The PDK used here is ASAP7 with modified .lib files: the timing, capacitance and power values were changed, while the .lef, .gds and wire RC files are unchanged. All results below are for the modified .lib, and differ from what the original PDK gives.

File: config.mk
export PLATFORM = asap7
export DESIGN_NAME = mod_393_interval_arbiter
export DESIGN_NICKNAME = d
export VERILOG_FILES = /design/src/rtl/mod_393_interval_arbiter.sv
export SDC_FILE = /design/constraint.sdc
export NUM_CORES = 1
export LEC_CHECK = 0
export ABC_AREA = 1
export BUFFER_PORTS_ARGS = -buffer_cell BUFx3_ASAP7_75t_R
export CORE_ASPECT_RATIO = 1.4
export CORE_MARGIN = 2
export CORE_UTILIZATION = 41
export CORNER = WC
export DETAILED_ROUTE_END_ITERATION = 8
export PLACE_DENSITY = 0.65
export SETUP_SLACK_MARGIN = 50.0
export SLEW_MARGIN = 40
export SYNTH_ARGS = -nofsm -noshare
export SYNTH_HDL_FRONTEND = slang
export SYNTH_SLANG_ARGS = --single-unit
export WC_NLDM_LIB_FILES = /design/modified/asap7sc7p5t_AO_RVT_SS_nldm_211120.lib /design/modified/asap7sc7p5t_INVBUF_RVT_SS_nldm_220122.lib /design/modified/asap7sc7p5t_OA_RVT_SS_nldm_211120.lib /design/modified/asap7sc7p5t_SIMPLE_RVT_SS_nldm_211120.lib /design/modified/asap7sc7p5t_SEQ_RVT_SS_nldm_220123.lib
File: constraint.sdc
# times in ps, capacitances in fF
create_clock -name CLK -period 335 [get_ports CLK]
set_clock_uncertainty 15 [all_clocks]
set_input_delay 67 -clock CLK [delete_from_list [all_inputs] [get_ports CLK]]
set_output_delay 67 -clock CLK [all_outputs]
set_load 1 [all_outputs]
File: src/rtl/mod_393_interval_arbiter.sv
// mod_393_interval_arbiter
// Two-requester round-robin arbiter that times each granted interval with
// an external 4-bit 393-type counter section. The arbiter clears the
// counter, clocks it with CCLK (the counter advances on the falling edge),
// and reads the count back on Q until it equals the winner's latched length.
//
// Parameters:
//   HALF   CLK cycles per CCLK phase (1..8)
// Ports:
//   CLK    clock, rising edge
//   CLR    synchronous active-high reset
//   REQ    [1:0] level requests, bit i = requester i
//   LEN0/1 [3:0] interval length in counts, 0 means 16
//   Q      [3:0] counter readback
//   CCLK   counter clock
//   CCLR   counter clear, active high
//   GNT    [1:0] one-hot grant, held for the interval
//   DONE   [1:0] one-cycle completion pulse
//   FAULT  sticky watchdog flag
// Optional feature macro: MOD_393_WATCHDOG_EN (watchdog on missing match).

module mod_393_interval_arbiter #(
    parameter int unsigned HALF = 1
) (
    input  logic       CLK,
    input  logic       CLR,
    input  logic [1:0] REQ,
    input  logic [3:0] LEN0,
    input  logic [3:0] LEN1,
    input  logic [3:0] Q,
    output logic       CCLK,
    output logic       CCLR,
    output logic [1:0] GNT,
    output logic [1:0] DONE,
    output logic       FAULT
);

    typedef enum logic [2:0] {
        S_IDLE,
        S_ARM,
        S_LO,
        S_HI,
        S_FIN
    } state_t;

    localparam int unsigned PW = 3;
    localparam logic [PW-1:0] PH_LAST = PW'(HALF - 1);

`ifdef MOD_393_WATCHDOG_EN
    localparam int unsigned WD_LIMIT = 2 * HALF * 17 + 2;
    localparam int unsigned WDW      = $clog2(WD_LIMIT);
    localparam logic [WDW-1:0] WD_LAST = WDW'(WD_LIMIT - 1);
`endif

    state_t          state_q;
    logic [3:0]      t_q;
    logic            g_q;
    logic            last_q;
    logic [PW-1:0]   ph_q;
    logic            match_q;
    logic            cclk_q;
    logic            cclr_q;
    logic [1:0]      gnt_q;
    logic [1:0]      done_q;

`ifdef MOD_393_WATCHDOG_EN
    logic [WDW-1:0]  wd_q;
    logic            fault_q;
`endif

    logic win;
    logic req_g;
    logic active;
    logic q_match;
    logic hi_match;

    // Round-robin pick: on a tie the requester not served last wins
    assign win      = (REQ == 2'b11) ? ~last_q : REQ[1];
    assign req_g    = REQ[g_q];
    assign active   = (state_q == S_ARM) || (state_q == S_LO) || (state_q == S_HI);
    // Length 0 (=16) matches once the counter wraps back to 0
    assign q_match  = (Q == t_q);
    // Compare result is taken in the first HI cycle only
    assign hi_match = (ph_q == '0) ? q_match : match_q;

    // Control FSM with registered outputs
    always_ff @(posedge CLK) begin
        if (CLR) begin
            state_q <= S_IDLE;
            t_q     <= 4'd0;
            g_q     <= 1'b0;
            last_q  <= 1'b1;
            ph_q    <= '0;
            match_q <= 1'b0;
            cclk_q  <= 1'b1;
            cclr_q  <= 1'b1;
            gnt_q   <= 2'b00;
            done_q  <= 2'b00;
`ifdef MOD_393_WATCHDOG_EN
            wd_q    <= '0;
            fault_q <= 1'b0;
`endif
        end else begin
            done_q <= 2'b00;
            if (active && !req_g) begin
                // Granted requester withdrew: abandon the interval silently
                state_q <= S_IDLE;
                gnt_q   <= 2'b00;
                cclr_q  <= 1'b1;
                cclk_q  <= 1'b1;
                ph_q    <= '0;
            end else begin
                case (state_q)
                    S_IDLE: begin
                        cclk_q <= 1'b1;
                        cclr_q <= 1'b1;
                        gnt_q  <= 2'b00;
                        if (REQ != 2'b00) begin
                            g_q     <= win;
                            last_q  <= win;
                            t_q     <= win ? LEN1 : LEN0;
                            gnt_q   <= win ? 2'b10 : 2'b01;
                            cclr_q  <= 1'b0;
                            state_q <= S_ARM;
`ifdef MOD_393_WATCHDOG_EN
                            wd_q    <= '0;
`endif
                        end
                    end
                    S_ARM: begin
                        state_q <= S_LO;
                        cclk_q  <= 1'b0;
                        ph_q    <= '0;
                    end
                    S_LO: begin
                        if (ph_q == PH_LAST) begin
                            state_q <= S_HI;
                            cclk_q  <= 1'b1;
                            ph_q    <= '0;
                        end else begin
                            ph_q <= ph_q + PW'(1);
                        end
                    end
                    S_HI: begin
                        if (ph_q == '0) begin
                            match_q <= q_match;
                        end
                        if (ph_q == PH_LAST) begin
                            ph_q <= '0;
                            if (hi_match) begin
                                state_q <= S_FIN;
                                done_q  <= g_q ? 2'b10 : 2'b01;
                                gnt_q   <= 2'b00;
                                cclr_q  <= 1'b1;
                            end else begin
                                state_q <= S_LO;
                                cclk_q  <= 1'b0;
                            end
                        end else begin
                            ph_q <= ph_q + PW'(1);
                        end
                    end
                    S_FIN: begin
                        state_q <= S_IDLE;
                    end
                    default: begin
                        state_q <= S_IDLE;
                    end
                endcase
            end
`ifdef MOD_393_WATCHDOG_EN
            // Counter never matched in time: flag it and drop the interval
            if (active) begin
                wd_q <= wd_q + WDW'(1);
                if (wd_q == WD_LAST) begin
                    fault_q <= 1'b1;
                    state_q <= S_IDLE;
                    gnt_q   <= 2'b00;
                    cclr_q  <= 1'b1;
                    cclk_q  <= 1'b1;
                    done_q  <= 2'b00;
                    ph_q    <= '0;
                end
            end
`endif
        end
    end

    assign CCLK = cclk_q;
    assign CCLR = cclr_q;
    assign GNT  = gnt_q;
    assign DONE = done_q;

`ifdef MOD_393_WATCHDOG_EN
    assign FAULT = fault_q;
`else
    assign FAULT = 1'b0;
`endif

endmodule

File: asap7_excerpts/config.mk
# From asap7/config.mk (excerpt)
# A value set with ?= is a default, which the design's own settings replace.
export DONT_USE_CELLS          = *x1p*_ASAP7* *xp*_ASAP7*
export DONT_USE_CELLS          += SDF* ICG*
export IO_PLACER_H             ?= M4
export IO_PLACER_V             ?= M5
export MIN_ROUTING_LAYER       ?= M2
export MIN_CLK_ROUTING_LAYER   ?= M4
export MAX_ROUTING_LAYER       ?= M7
File: asap7_excerpts/tech.lef
# From asap7/lef/asap7_tech_1x_201209.lef (excerpt)
LAYER M1
  TYPE ROUTING ;
  DIRECTION VERTICAL ;
  PITCH 0.036 ;
  WIDTH 0.018 ;
END M1
LAYER M2
  TYPE ROUTING ;
  DIRECTION HORIZONTAL ;
  WIDTH 0.018 ;
  PITCH 0.045 0.036 ;
END M2
LAYER M3
  TYPE ROUTING ;
  DIRECTION VERTICAL ;
  PITCH 0.036 ;
  WIDTH 0.018 ;
END M3
LAYER M4
  TYPE ROUTING ;
  DIRECTION HORIZONTAL ;
  PITCH 0.048 ;
  WIDTH 0.024 ;
END M4
LAYER M5
  TYPE ROUTING ;
  DIRECTION VERTICAL ;
  PITCH 0.048 ;
  WIDTH 0.024 ;
END M5
LAYER M6
  TYPE ROUTING ;
  DIRECTION HORIZONTAL ;
  PITCH 0.064 ;
  WIDTH 0.032 ;
END M6
LAYER M7
  TYPE ROUTING ;
  DIRECTION VERTICAL ;
  PITCH 0.064 ;
  WIDTH 0.032 ;
  TYPE ROUTING ;
  DIRECTION VERTICAL ;
END M7
# From asap7/lef/asap7sc7p5t_28_R_1x_220121a.lef (excerpt)
SITE asap7sc7p5t
  CLASS CORE ;
  SIZE 0.054 BY 0.270 ;
END asap7sc7p5t
File: asap7_excerpts/setRC.tcl
# From asap7/setRC.tcl (excerpt)
# Resistance in kohm and capacitance in fF, per um of wire. Final timing uses extracted values instead.
set_layer_rc -layer M2 -resistance 4.62311E-02 -capacitance 1.84542E-01
set_layer_rc -layer M3 -resistance 3.63251E-02 -capacitance 1.53955E-01
set_layer_rc -layer M4 -resistance 2.03083E-02 -capacitance 1.89434E-01
set_layer_rc -layer M5 -resistance 1.93005E-02 -capacitance 1.71593E-01
set_layer_rc -layer M6 -resistance 1.18619E-02 -capacitance 1.76146E-01
set_layer_rc -layer M7 -resistance 1.25311E-02 -capacitance 1.47030E-01
set_wire_rc -signal -resistance 3.23151E-02 -capacitance 1.73323E-01
set_wire_rc -clock -resistance 5.13971E-02 -capacitance 1.44549E-01
File: asap7_excerpts/modified/cells.lib
/* modified .lib: these are not the original PDK's values */
/* Excerpt of the modified library that the flow read. It holds, for a selection of cell families,
   the type with the most total area after synthesis of the first run. Some cells of the worst setup
   path after synthesis of the first run are included. Some of that path's arcs have their delay
   table, with only the index points near the path's slews and loads. The other tables are samples,
   cut to their first index points. Units and nominal conditions, the same in each file, are given
   once. Everything else is left out. */
/* /design/modified/asap7sc7p5t_AO_RVT_SS_nldm_211120.lib (modified) */
library (asap7sc7p5t_AO_RVT_SS_nldm_211120) {
  delay_model : table_lookup;
  capacitive_load_unit (1,ff);
  leakage_power_unit : "1pW";
  time_unit : "1ps";
  voltage_unit : "1V";
  input_threshold_pct_fall : 50;
  input_threshold_pct_rise : 50;
  nom_voltage : 0.63;
  output_threshold_pct_fall : 50;
  output_threshold_pct_rise : 50;
  slew_lower_threshold_pct_fall : 10;
  slew_lower_threshold_pct_rise : 10;
  slew_upper_threshold_pct_fall : 90;
  slew_upper_threshold_pct_rise : 90;
  lu_table_template (delay_template_7x7_x1) {
    variable_1 : input_net_transition;
    variable_2 : total_output_net_capacitance;
  }
  power_lut_template (power_template_7x7_x1) {
    variable_1 : input_transition_time;
    variable_2 : total_output_net_capacitance;
  }
  cell (AO21x1_ASAP7_75t_R) {
    area : 0.08748;
    pin (Y) {
      direction : output;
      function : "(A1 * A2) + (B)";
      timing () {
        related_pin : "A1";
        timing_sense : positive_unate;
        timing_type : combinational;
        cell_rise (delay_template_7x7_x1) {
          index_1 ("40, 80, 160");
          index_2 ("0.72, 1.44, 2.88");
          values ( \
            "18.2378, 21.18, 26.5919", \
            "21.8567, 24.8375, 30.3337", \
            "26.9413, 30.0611, 35.6353" \
          );
        }
      }
    }
    pin (A1) {
      direction : input;
      capacitance : 0.524796;
    }
    pin (A2) {
      direction : input;
      capacitance : 0.538817;
    }
    pin (B) {
      direction : input;
      capacitance : 0.539724;
    }
  }
  cell (AOI21x1_ASAP7_75t_R) {
    area : 0.11664;
    leakage_power () {
      value : 1193.79;
    }
    pin (Y) {
      direction : output;
      function : "(!A1 * !B) + (!A2 * !B)";
      internal_power () {
        related_pin : "B";
        when : "(!A1 * !A2)";
        rise_power (power_template_7x7_x1) {
          index_1 ("5, 10");
          index_2 ("0.36, 0.72, 1.44");
          values ( \
            "0.166541, 0.16858, 0.170564", \
            "0.163671, 0.164753, 0.16756" \
          );
        }
      }
    }
    pin (A1) {
      direction : input;
      capacitance : 1.05004;
    }
    pin (A2) {
      direction : input;
      capacitance : 0.903059;
    }
    pin (B) {
      direction : input;
      capacitance : 1.08768;
    }
  }
}
/* /design/modified/asap7sc7p5t_INVBUF_RVT_SS_nldm_220122.lib (modified) */
library (asap7sc7p5t_INVBUF_RVT_SS_nldm_211120) {
  lu_table_template (delay_template_7x7_x1) {
    variable_1 : input_net_transition;
    variable_2 : total_output_net_capacitance;
  }
  cell (BUFx6f_ASAP7_75t_R) {
    area : 0.1458;
    leakage_power () {
      value : 4809.05;
    }
    pin (Y) {
      direction : output;
      function : "A";
      timing () {
        related_pin : "A";
        timing_sense : positive_unate;
        timing_type : combinational;
        cell_fall (delay_template_7x7_x1) {
          index_1 ("5, 10, 20, 40");
          index_2 ("2.88, 5.76, 11.52");
          values ( \
            "20.3882, 23.3304, 28.231", \
            "22.0328, 24.9195, 29.7773", \
            "25.0631, 28.0075, 32.9191", \
            "31.0493, 34.0137, 38.8996" \
          );
        }
      }
    }
    pin (A) {
      direction : input;
      capacitance : 1.28713;
    }
  }
  cell (INVx1_ASAP7_75t_R) {
    area : 0.04374;
    leakage_power () {
      value : 410.152;
    }
    pin (Y) {
      direction : output;
      function : "!A";
    }
    pin (A) {
      direction : input;
      capacitance : 0.590341;
    }
  }
  cell (INVx3_ASAP7_75t_R) {
    area : 0.0729;
    pin (Y) {
      direction : output;
      function : "!A";
      timing () {
        related_pin : "A";
        timing_sense : negative_unate;
        timing_type : combinational;
        cell_rise (delay_template_7x7_x1) {
          index_1 ("10, 20, 40");
          index_2 ("2.88, 5.76, 11.52");
          values ( \
            "6.78177, 10.1149, 16.6486", \
            "8.74436, 12.0053, 18.597", \
            "11.6704, 15.9356, 22.6267" \
          );
        }
      }
    }
    pin (A) {
      direction : input;
      capacitance : 1.67501;
    }
  }
}
/* /design/modified/asap7sc7p5t_OA_RVT_SS_nldm_211120.lib (modified) */
library (asap7sc7p5t_OA_RVT_SS_nldm_211120) {
  lu_table_template (delay_template_7x7_x1) {
    variable_1 : input_net_transition;
    variable_2 : total_output_net_capacitance;
  }
  cell (OAI21x1_ASAP7_75t_R) {
    area : 0.11664;
    leakage_power () {
      value : 916.421;
    }
    pin (Y) {
      direction : output;
      function : "(!A1 * !A2) + (!B)";
      timing () {
        related_pin : "A1";
        timing_sense : negative_unate;
        timing_type : combinational;
        cell_rise (delay_template_7x7_x1) {
          index_1 ("5, 10, 20");
          index_2 ("0.72, 1.44, 2.88");
          values ( \
            "10.7296, 14.0497, 20.5879", \
            "11.7313, 15.0356, 21.6208", \
            "13.8794, 17.192, 23.7893" \
          );
        }
      }
    }
    pin (A1) {
      direction : input;
      capacitance : 0.874004;
    }
    pin (A2) {
      direction : input;
      capacitance : 0.743212;
    }
    pin (B) {
      direction : input;
      capacitance : 0.992426;
    }
  }
}
/* /design/modified/asap7sc7p5t_SIMPLE_RVT_SS_nldm_211120.lib (modified) */
library (asap7sc7p5t_SIMPLE_RVT_SS_nldm_211120) {
  lu_table_template (delay_template_7x7_x1) {
    variable_1 : input_net_transition;
    variable_2 : total_output_net_capacitance;
  }
  power_lut_template (power_template_7x7_x1) {
    variable_1 : input_transition_time;
    variable_2 : total_output_net_capacitance;
  }
  cell (AND2x2_ASAP7_75t_R) {
    area : 0.08748;
    leakage_power () {
      value : 1129.23;
    }
    pin (Y) {
      direction : output;
      function : "(A * B)";
    }
    pin (A) {
      direction : input;
      capacitance : 0.581745;
    }
    pin (B) {
      direction : input;
      capacitance : 0.637504;
    }
  }
  cell (AND3x1_ASAP7_75t_R) {
    area : 0.08748;
    pin (Y) {
      direction : output;
      function : "(A * B * C)";
      timing () {
        related_pin : "C";
        timing_sense : positive_unate;
        timing_type : combinational;
        cell_rise (delay_template_7x7_x1) {
          index_1 ("10, 20, 40");
          index_2 ("0.72, 1.44");
          values ( \
            "21.5819, 25.1793", \
            "22.8496, 26.4304", \
            "25.1526, 28.7473" \
          );
        }
      }
    }
    pin (A) {
      direction : input;
      capacitance : 0.713268;
    }
    pin (B) {
      direction : input;
      capacitance : 0.664473;
    }
    pin (C) {
      direction : input;
      capacitance : 0.663446;
    }
  }
  cell (NAND2x1_ASAP7_75t_R) {
    area : 0.08748;
    leakage_power () {
      value : 846.517;
    }
    pin (Y) {
      direction : output;
      function : "(!A) + (!B)";
      timing () {
        related_pin : "A";
        timing_sense : negative_unate;
        timing_type : combinational;
        cell_rise (delay_template_7x7_x1) {
          index_1 ("5, 10");
          index_2 ("0.72, 1.44, 2.88");
          values ( \
            "9.05772, 11.9298, 17.5529", \
            "10.0526, 12.9494, 18.5959" \
          );
        }
      }
    }
    pin (A) {
      direction : input;
      capacitance : 0.82316;
    }
    pin (B) {
      direction : input;
      capacitance : 0.822755;
    }
  }
  cell (NOR2x1_ASAP7_75t_R) {
    area : 0.08748;
    leakage_power () {
      value : 1027.92;
    }
    pin (Y) {
      direction : output;
      function : "(!A * !B)";
      timing () {
        related_pin : "A";
        timing_sense : negative_unate;
        timing_type : combinational;
        cell_rise (delay_template_7x7_x1) {
          index_1 ("5, 10");
          index_2 ("0.72, 1.44");
          values ( \
            "8.08793, 10.785", \
            "9.03454, 11.7516" \
          );
        }
      }
      internal_power () {
        related_pin : "B";
        rise_power (power_template_7x7_x1) {
          index_1 ("5, 10");
          index_2 ("0.72, 1.44");
          values ( \
            "0.146832, 0.148969", \
            "0.142895, 0.145458" \
          );
        }
      }
    }
    pin (A) {
      direction : input;
      capacitance : 0.817978;
    }
    pin (B) {
      direction : input;
      capacitance : 0.831419;
    }
  }
  cell (OR3x1_ASAP7_75t_R) {
    area : 0.08748;
    leakage_power () {
      value : 552.8;
    }
    pin (Y) {
      direction : output;
      function : "(A) + (B) + (C)";
      timing () {
        related_pin : "A";
        timing_sense : positive_unate;
        timing_type : combinational;
        cell_rise (delay_template_7x7_x1) {
          index_1 ("5, 10, 20");
          index_2 ("0.72, 1.44, 2.88");
          values ( \
            "16.9407, 21.2324, 29.4562", \
            "18.4765, 22.7893, 31.0518", \
            "21.5392, 25.8291, 33.9977" \
          );
        }
      }
    }
    pin (A) {
      direction : input;
      capacitance : 0.637048;
    }
    pin (B) {
      direction : input;
      capacitance : 0.592647;
    }
    pin (C) {
      direction : input;
      capacitance : 0.593252;
    }
  }
  cell (TIELOx1_ASAP7_75t_R) {
    area : 0.04374;
    leakage_power () {
      value : 1.00104;
    }
    pin (L) {
      direction : output;
      function : "0";
    }
  }
  cell (XOR2x2_ASAP7_75t_R) {
    area : 0.16038;
    leakage_power () {
      value : 2731.97;
    }
    pin (Y) {
      direction : output;
      function : "(A * !B) + (!A * B)";
      timing () {
        related_pin : "A";
        timing_sense : positive_unate;
        timing_type : combinational;
        when : "!B";
        cell_rise (delay_template_7x7_x1) {
          index_1 ("5, 10, 20");
          index_2 ("1.44, 2.88, 5.76");
          values ( \
            "25.9173, 30.7077, 38.9615", \
            "27.0601, 31.8402, 40.0882", \
            "29.0287, 33.8087, 42.0434" \
          );
        }
      }
    }
    pin (A) {
      direction : input;
      capacitance : 0.728639;
    }
    pin (B) {
      direction : input;
      capacitance : 0.774994;
    }
  }
}
/* /design/modified/asap7sc7p5t_SEQ_RVT_SS_nldm_220123.lib (modified) */
library (asap7sc7p5t_SEQ_RVT_SS_nldm_220123) {
  lu_table_template (delay_template_7x7) {
    variable_1 : input_net_transition;
    variable_2 : total_output_net_capacitance;
  }
  power_lut_template (passive_power_template_7x1) {
    variable_1 : input_transition_time;
  }
  cell (DFFHQNx1_ASAP7_75t_R) {
    area : 0.2916;
    leakage_power () {
      value : 1857.46;
    }
    pin (QN) {
      direction : output;
      function : "IQN";
      timing () {
        related_pin : "CLK";
        timing_sense : non_unate;
        timing_type : rising_edge;
        cell_rise (delay_template_7x7) {
          index_1 ("5, 10");
          index_2 ("2.88, 5.76, 11.52");
          values ( \
            "79.2517, 98.0406, 131.86", \
            "80.8605, 99.6462, 133.468" \
          );
        }
      }
    }
    pin (CLK) {
      direction : input;
      capacitance : 0.406441;
      internal_power () {
        when : "(!D * !QN)";
        fall_power (passive_power_template_7x1) {
          index_1 ("5, 10, 20");
          values ( \
            "0.32945, 0.327915, 0.324924" \
          );
        }
      }
    }
    pin (D) {
      direction : input;
      capacitance : 0.477501;
    }
    ff (IQN,IQNN) {
      clocked_on : "CLK";
      next_state : "!D";
    }
  }
}
Results with the modified .lib:
# The excerpt's cells in the synthesized netlist of the first run
[synth_cells_by_type]
columns = ["cell_type", "n", "area_um2"]
rows = [
  ["DFFHQNx1", 19, 5.540],
  ["NOR2x1", 21, 1.837],
  ["AOI21x1", 11, 1.283],
  ["INVx1", 29, 1.268],
  ["AO21x1", 12, 1.050],
  ["NAND2x1", 9, 0.787],
  ["AND2x2", 8, 0.700],
  ["OAI21x1", 6, 0.700],
  ["XOR2x2", 3, 0.481],
  ["AND3x1", 5, 0.437],
  ["BUFx6f", 1, 0.146],
  ["OR3x1", 1, 0.087],
  ["INVx3", 1, 0.073],
  ["TIELOx1", 1, 0.044],
  ["other types (10)", 16, 1.808],
  ["total", 143, 16.242],
]

# Slew, load and delay along the worst setup path after synthesis of the first run
# Ideal clock, no wire load.
[synth_launch]
kind = "register to register"
launch_clock_arrival_ps = 0.0
[synth_arcs]
columns = ["cell_type", "arc", "edge_in_out", "input_slew_ps", "fanout", "output_load_fF", "cell_delay_ps"]
rows = [
  ["DFFHQNx1", "CLK to QN", "rise to rise", 0.0, 5, 4.75, 89.8],
  ["AO21x1", "A1 to Y", "rise to rise", 74.5, 3, 2.66, 29.0],
  ["INVx2", "A to Y", "rise to fall", 25.1, 3, 2.35, 8.8],
  ["AO21x1", "A2 to Y", "fall to fall", 9.2, 1, 1.29, 18.6],
  ["BUFx6f", "A to Y", "fall to fall", 11.6, 7, 7.38, 26.8],
  ["INVx3", "A to Y", "fall to rise", 17.1, 6, 3.74, 9.2],
  ["AND3x1", "C to Y", "rise to rise", 11.8, 1, 0.48, 20.6],
]
[synth_capture]
arrival_ps = 202.8
required_ps = 295.4
slack_ps = 92.7

Results with the modified .lib:
==> results of run 1 <==
metal layers:
metal / share of wire [%] / global-route usage, % / vias to the layer above
M1: - / - / 486
M2: 32 / 5.56 / 558
M3: 54 / 8.13 / 36
M4: 9.2 / 2.30 / 13
M5: 4.1 / 1.44 / 0
M6: 0 / 0 / 0
M7: 0 / 0 / -
layout make-up:
class / instances / area [um2] / share of cell area (%)
multi-input combinational: 88 / 8.92 / 45.3
clock buffer: 3 / 0.219 / 1.11
tie: 1 / 0.0437 / 0.222
inverter: 33 / 1.52 / 7.70
clock inverter: 1 / 0.0875 / 0.444
timing repair buffer: 21 / 1.84 / 9.33
sequential: 19 / 5.54 / 28.1
tap: 52 / 1.52 / 7.70
stage by stage:
stage                     cells  hold WS [ps]  setup slack, ps  instance area, um2  total power [uW]
after floorplan             143          45.5             92.7                16.2              83.9
after global placement      214          47.6             88.8                19.4              93.4
after detailed placement    214          48.4             84.6                19.4              93.9
after CTS                   218          10.5             77.7                19.7               121
after global routing        218          8.54             70.9                19.7               125
final                       218          9.65             80.3                19.7               120
worst max-delay path, stage by stage, from the launching register on:
cell      delay (ps)
DFFHQNx1          75
INVx1             14
BUFx3             23
flip-flops by register name (all words and copies together) (netlist names):
signal   cells
state_q      3
g_q          1
CCLR         1
GNT          2
t_q          4
match_q      1
last_q       1
DONE         2
CCLK         1
ph_q         3
cells by family after synthesis:
family / share of synthesized area, %
AND/OR/NAND/NOR: 27.5
AO/OA/AOI/OAI: 24.5
buffers and inverters: 10.7
flip-flops: 34.1
XOR/XNOR: 2.96
other: 0.269
power by group:
| part | switching [uW] | internal [uW] |
|---|---|---|
| Clock | 17.4 | 11.0 |
| Sequential | 3.85 | 44.0 |
| Combinational | 23.5 | 20.3 |
cell usage after synthesis (all sizes together):
master and instances:
OR3 1, AOI21 11, AO21 12, NAND3 1, NOR2 22, DFFHQN 19
AND2 8, AO32 1, AOI22 1, XOR2 3, NAND2 10, OA21 5
NOR3 1, TIELO 1, INV 33, OAI21 6, AOI211 1, AND3 5
BUF 2
worst paths after layout:
check / slack, ps / startpoint / to / cells after the start
hold reg to reg: 46 / CCLK / CCLK / 1
hold / removal: 10 / CLR / match_q / 4
setup reg to reg: 84 / state_q[0] / GNT[0] / 7
setup / recovery: 80 / GNT[0] / GNT[0] / 2
==> reports/metrics.csv, run 1 <==
metric,value,unit
run_status,completed,
antenna_cells,0,
rsz0062_at_grt,no,
grt_first_pass_wirelength,511,um
die_area,107,um2
floorplan.core_area,36.8,um2
drcViolationCount,0,
synthesized_nets,159,
hp-class,input port to flop,
die_x,9.32,um
numPortBuffers,21,
ctsHtreeMaxLevel,1,
arrival,173,ps
wire_per_inst,1.34,um
tritoncts,built,
first_global_vias,1183,
postCtsSetupRepairBufs,0,
final_common_cell,INVx1,
route.antenna.remaining_nets,0,
timing.final.hold_violations,0,
postSynthAreaPerCell,0.114,um2
cts.sink_count,19,
fmaxAchievable,3.93,GHz
syn2layout_area_growth,21.2,%
clk_latency,61,ps
slew_headroom,74.4,%
post-dp-hpwl,269,um
drt_wl_total,292,um
fin_setup_tns,0,ps
share_of_layout_cells_above_drive_strength_1,28.3,%
rows,26,
design.final.nets,183,
maxCapViolCount,0,
syn-instance-count,143,
synth-seq-area-share,34.1,%
tritoncts.num_buffers,3,
yosys-top-cells-area,"DFFHQNx1 34%, NOR2x1 11%, AOI21x1 7.9%",
end_kind,output port,
crit_type,flop to output port,
largest_net_degree_at_the_start_of_global_routing,13,
synth.distinct_cells,24,
setup_viol,0,
powerDensity,6100,mW/mm2
critPathLaunchType,flop,
initial_core_util,44.2,%
maximum_buffer_depth_of_the_clock_tree,2,
synth_largest_type_area_fraction,34.1,%
floorplan.die.height,11.4,um
clk_root_buffer_cell,BUFx2,
postCtsHoldBufs,0,
path_max_fanout,2,
post-route-period-util,76.0,%
slew_violations,0,
cp_data_required_time,253,ps
clk_transition_reported_paths,48,ps
io_pins,23,
dr_wl_m3,157,um
globalRouteOverflowTotal,0,
worst_slew_pin_slew,82.0,ps
vias,1093,
power.ir.vdd_worst,2.34,mV
period_minus_slack,255,ps
cts_resized,0,
power.leakage,0.146,uW
drt-m2-wl,94,um
fillerInstances,225,
viasPerCell,5.01,
detailedRoute.firstIterationViolations,21,
gr-usage-all-layers,3.61,%
synth.largest_area_cell,DFFHQNx1,
place.gp.congestion,0.523,
drt_pass1_iterations,4,
synth-warning-count,1,
m4_length,27,um
mapped_area,16.2,um2
post-route-util,53.5,%
ys_seq_elements,19,
final_cell_mix,"29 x INVx1, 21 x NOR2x1, 21 x BUFx3, 19 x DFFHQNx1, 12 x AO21x1",
Note: power is estimated with default switching activity, not from simulation.
==> inputs of run 2 (changes only) <==
- PLACE_DENSITY: 0.65 -> 0.67
- clock period: 335 -> 210 ps (I/O delays scaled with it)
Results with the modified .lib:
==> run 2 against run 1 <==
Design area grew 20%. Die area unchanged. Power increased by 89%. Clock power up 58%. Via count grew 17%. The run now ends with negative setup slack unresolved. Register-to-register slack worse by 120 ps. Sequential share of layout area shrank 4.7 points. Critical path depth grew 4. Critical path type is now flop to flop. Cell count up 18%. Combinational power increased by 140%.
==> reports/metrics.csv, run 2 (synthesis results as in run 1) <==
metric,value,unit
largest-register,t_q,
gr-max-usage-layer,M3,
critical-path-max-stage-delay,88,ps
global_route.usage.m3,9.46,%
drt_wl_total,332,um
cts.sink_count,19,
first_global_vias,1299,
post-route-period-util,115,%
critical-path-slowest-cell,DFFHQNx1,
route.antenna.remaining_nets,0,
initial_core_util,44.2,%
share_of_layout_cells_above_drive_strength_1,48.1,%
fillerInstances,213,
maxCapViolCount,0,
tritoncts.num_buffers,3,
period_minus_slack,242,ps
grt_util_m4,2.00,%
powerDensity,9570,mW/mm2
wire_per_inst,1.29,um
post-route-util,64.4,%
crit_chain,"BUFx3, AO21x1, INVx2, AO21x2, INVx4, AND3x1",
cell_depth_of_the_worst_min_delay_path,4,
ctsHtreeMaxLevel,1,
io_pins,23,
post-dp-hpwl,284,um
cp_data_required_time,244,ps
rr_worst_depth,6,
grtUsagem2,6.18,%
rsz0062_at_grt,yes,
die_x,9.32,um
fin_hold_ws,4.38,ps
crit-reg2reg-launch,state_q[0],
end_kind,flop,
tritoncts,built,
clk_transition_reported_paths,49,ps
gr-usage-all-layers,3.97,%
final_cell_mix,"37 x BUFx2, 26 x INVx1, 25 x BUFx3, 19 x DFFHQNx1, 16 x NOR2x1",
design.final.nets,223,
slew_violations,0,
detailedRoute.firstIterationViolations,11,
crit_type,flop to flop,
rows,26,
hold_path_end,t_q[2],
worst_slew_pin_slew,74.2,ps
arrival,276,ps
drt_pass1_iterations,4,
place.gp.congestion,0.498,
drt-m2-wl,104,um
critPathLaunchType,flop,
dr_wl_m3,187,um
power.ir.vdd_worst,4.79,mV
viasPerCell,4.94,
drcViolationCount,0,
worstReg2RegEnd,state_q[2],
antenna_cells,0,
final.setup.worst_slack,-32.1,ps
failed_checks,negative setup slack,
worstHoldStart,LEN0[2],
die_area,107,um2
top_regs,"t_q: 4 flops, ph_q: 3 flops, state_q: 3 flops",
floorplan.die.height,11.4,um
m4_length,26,um
path_max_fanout,7,
clk_root_buffer_cell,BUFx2,
vias,1274,
grt_first_pass_wirelength,563,um
worst_setup_slack_for_register_to_register_paths,-32,ps
power.leakage,0.210,uW
slew_headroom,76.8,%
numPortBuffers,21,
placement.setup.worst_slack,-31.4,ps
hp-class,input port to flop,
final_common_cell,BUFx2,
maximum_buffer_depth_of_the_clock_tree,2,
globalRouteOverflowTotal,0,
fmaxAchievable,4.13,GHz
floorplan.core_area,36.8,um2
fin_setup_tns,-510,ps
clk_latency,61,ps
timing.final.hold_violations,0,
largest_net_degree_at_the_start_of_global_routing,13,
run_status,finished with violations,
setup_viol,25,
syn2layout_area_growth,45.8,%
largest_reg_flops,4,
==> run 2: cell count changes in the layout (fill, tap and decap cells not counted), moves of 3 or more <==
cell,change
AND2x2,-3
AND2x4,+3
BUFx2,+34
BUFx3,+4
INVx1,-3
NOR2x1,-5
NOR2x2,+5
==> run 2: what timing repair did <==
action / in CTS / in global routing
setup buffers: 6 / 7
hold buffers: 7 / 0
setup endpoints to repair: 25 / 25
hold endpoints to repair: 11 / 0
cloned: 0 / 0
pin swaps: 14 / 16
gates resized for setup: 13 / 6
==> run 2: area by class of cell <==
cell class	count	area [um2]	area share [%]
Multi-Input combinational cell	88	9.72	41.1
Sequential cell	19	5.54	23.4
Timing Repair Buffer	61	4.96	20.9
Inverter	33	1.59	6.71
Tap cell	52	1.52	6.40
Clock buffer	3	0.219	0.924
Clock inverter	1	0.0875	0.369
Tie cell	1	0.0437	0.185
==> run 2: metal layers <==
layer	vias to the layer above	share of wire, %
M1	564	-
M2	649	31
M3	45	56
M4	16	7.8
M5	0	3.6
M6	0	0
M7	-	0
==> run 2: metrics by stage <==
| stage | instance area (um2) | instances | power [uW] |
|---|---|---|---|
| CTS | 22.9 | 251 | 218 |
| finish | 23.7 | 258 | 227 |
| global route | 23.7 | 258 | 236 |
| global placement | 21.0 | 234 | 163 |
| floorplan | 16.3 | 143 | 134 |
| detailed placement | 21.0 | 234 | 164 |
==> run 2: where the power goes <==
group / internal [uW] / switching (uW) / total (uW)
Sequential: 70.1 / 4.59 / 74.7
Combinational: 58.0 / 49.1 / 107
Clock: 17.5 / 27.1 / 44.6
Total: 146 / 80.8 / 227
==> run 2: worst max-delay path by stage <==
stage / startpoint / to
6_report: state_q[0] / state_q[2]
5_1_grt: state_q[0] / state_q[2]
4_1_cts: state_q[0] / GNT[0]
3_5_place_dp: state_q[0] / GNT[0]
3_3_place_gp: state_q[0] / GNT[0]
2_1_floorplan: state_q[0] / DONE[0]
==> run 2: worst max-delay path, delay by kind of cell (launching register included) <==
family	cells	cell delay, ps
simple gates	1	21
buf+inv	3	52
flops	1	88
compound gates	2	53
==> inputs of run 3 (changes only) <==
- SETUP_SLACK_MARGIN: 50.0 -> 40.0
- TNS_END_PERCENT: default -> 1
Results with the modified .lib:
==> run 3 against run 2 <==
The run still ends with negative setup slack unresolved. Non-clock buffer count fell by 12. Register-to-register slack barely moved. Combinational power is 17% lower. Power decreased by 3.2%. Wire length fell by 8.1%. Hold slack improved by 1.7 ps. Clock-buffer cell count is 1 higher. Core utilization shrank 4.5 points. Critical endpoint is now t_q[1].
==> reports/metrics.csv, run 3 (synthesis results as in run 1) <==
metric,value,unit
clk_transition_reported_paths,46,ps
final_common_cell,BUFx2,
gr-max-usage-layer,M3,
antenna_cells,0,
vias,1205,
maximum_buffer_depth_of_the_clock_tree,2,
first_global_vias,1239,
slew_violations,0,
path_max_fanout,8,
die_area,107,um2
viasPerCell,4.90,
syn2layout_area_growth,35.6,%
finish.instance_area,22.0,um2
slew_headroom,77.5,%
drt_pass1_iterations,4,
grtUsagem2,6.39,%
drcViolationCount,0,
power_report.internal_total,145,uW
rsz0062_at_grt,yes,
period_minus_slack,241,ps
p_sw,74.3,uW
floorplan.core_area,36.8,um2
worstHoldStart,LEN0[2],
route.antenna.remaining_nets,0,
cp_data_required_time,239,ps
fillerInstances,213,
top_regs,"t_q: 4 flops, ph_q: 3 flops, state_q: 3 flops",
worst-path-buf-inv,1,
critPathLaunchType,flop,
global_route.usage.m3,8.30,%
grt_first_pass_wirelength,530,um
kind_of_cell_adding_the_most_delay_to_the_critical_path,flip-flops,
largest_net_degree_at_the_start_of_global_routing,12,
run_status,finished with violations,
globalRouteOverflowTotal,0,
clk_latency,60,ps
setup_viol,25,
failed_checks,negative setup slack,
hp-class,input port to flop,
die_x,9.32,um
post-route-util,59.9,%
power.ir.vdd_worst,3.79,mV
largest_reg_flops,4,
placement.setup.worst_slack,-27.2,ps
maxCapViolCount,0,
postCtsSetupRepairBufs,0,
detailedRoute.firstIterationViolations,27,
final_cell_mix,"30 x BUFx2, 27 x INVx1, 22 x BUFx3, 19 x DFFHQNx1, 19 x NOR2x1",
timing.final.hold_violations,0,
critical-path-slowest-cell,DFFHQNx1,
floorplan.die.height,11.4,um
wire_per_inst,1.24,um
crit_type,flop to flop,
power.leakage,0.183,uW
worstSetupStartpoint,state_q[0],
ctsHtreeMaxLevel,1,
initial_core_util,44.2,%
multi_input_comb_area,9.11,um2
grt_util_m4,2.00,%
share_of_layout_cells_above_drive_strength_1,41.8,%
crit_chain,"NAND2x2, NOR2x2, OAI21x1, INVx2, OA21x2, AND2x2",
critical-path-max-stage-delay,100,ps
arrival,269,ps
final.setup.worst_slack,-30.8,ps
clkPwrFrac,25.0,%
cts.sink_count,19,
tritoncts.num_buffers,3,
fin_hold_ws,6.06,ps
post-route-period-util,115,%
io_pins,23,
power.combinational.fraction,40.5,%
dpl-instance-area,20.9,um2
drt_wl_total,305,um
clk_root_buffer_cell,BUFx2,
place.gp.congestion,0.516,
crit-reg2reg-launch,state_q[0],
worst_slew_pin_slew,71.9,ps
rows,26,
sequentialPowerShare,34.5,%
fmaxAchievable,4.15,GHz
p_sw_share,33.9,%
fin_setup_tns,-446,ps
largest-register,t_q,
powerDensity,9960,mW/mm2
post-dp-hpwl,272,um
design.final.nets,211,
end_kind,flop,
numPortBuffers,21,
tritoncts,built,
register_area,5.54,um2
gr-usage-all-layers,3.67,%
==> run 3: changes by cell type in the layout (fill, tap and decap cells not counted), moves of 2 or more <==
cell | before | now
AND2x2 | 5 | 8
AND2x4 | 3 | 0
BUFx2 | 37 | 30
BUFx3 | 25 | 22
INVx4 | 2 | 0
NOR2x1 | 16 | 19
NOR2x2 | 6 | 3
==> run 3: power groups by stage <==
stage | registers [uW] | clock network (uW) | logic (uW)
6_report | 75.7 | 54.8 | 88.9
5_1_grt | 76.3 | 57.5 | 93.4
4_1_cts | 75.7 | 55.2 | 89.3
3_5_place_dp | 78.3 | 0 | 85.4
3_3_place_gp | 78.0 | 0 | 84.7
2_1_floorplan | 78.2 | 0 | 55.5
==> run 3: area by class of cell <==
| class | count | share of cell area (%) |
|---|---|---|
| clock buffers | 4 | 1.65 |
| inverters | 33 | 7.08 |
| multi-input cells | 88 | 41.4 |
| flip-flops and latches | 19 | 25.1 |
| well taps | 52 | 6.88 |
| tie cells | 1 | 0.199 |
| repair buffers | 49 | 17.7 |
==> run 3: routing by layer <==
| metal | up-vias | routed length, um |
|---|---|---|
| M7 | - | 0 |
| M6 | 0 | 0 |
| M5 | 0 | 6 |
| M4 | 12 | 29 |
| M3 | 42 | 168 |
| M2 | 609 | 100 |
| M1 | 542 | - |
==> run 3: timing repair <==
| item | 4_1_cts | 5_1_grt |
|---|---|---|
| endpoints found under the setup margin | 25 | 25 |
| gates resized for setup | 5 | 2 |
| hold buffers | 7 | 0 |
| pin swaps | 5 | 3 |
| hold endpoints to repair | 11 | 0 |
==> run 3: path summary, 6_finish.rpt <==
kind              cells after the start      to  slack (ps)
setup / recovery                      6  t_q[1]         -31
hold / removal                        4  t_q[2]           6
setup reg to reg                      6  t_q[1]         -31
hold reg to reg                       1    CCLK          46
==> run 3: per-stage QoR <==
stage          power, uW  std cells
2_1_floorplan        134        143
3_3_place_gp         163        235
3_5_place_dp         164        235
4_1_cts              220        246
5_1_grt              227        246
6_report             219        246
==> run 3: worst reg2reg max path, delay by kind of cell (launching register included) <==
family,cells,stage delay [ps]
buf+inv,1,16
flops,1,100
simple gates,3,44
compound gates,2,50
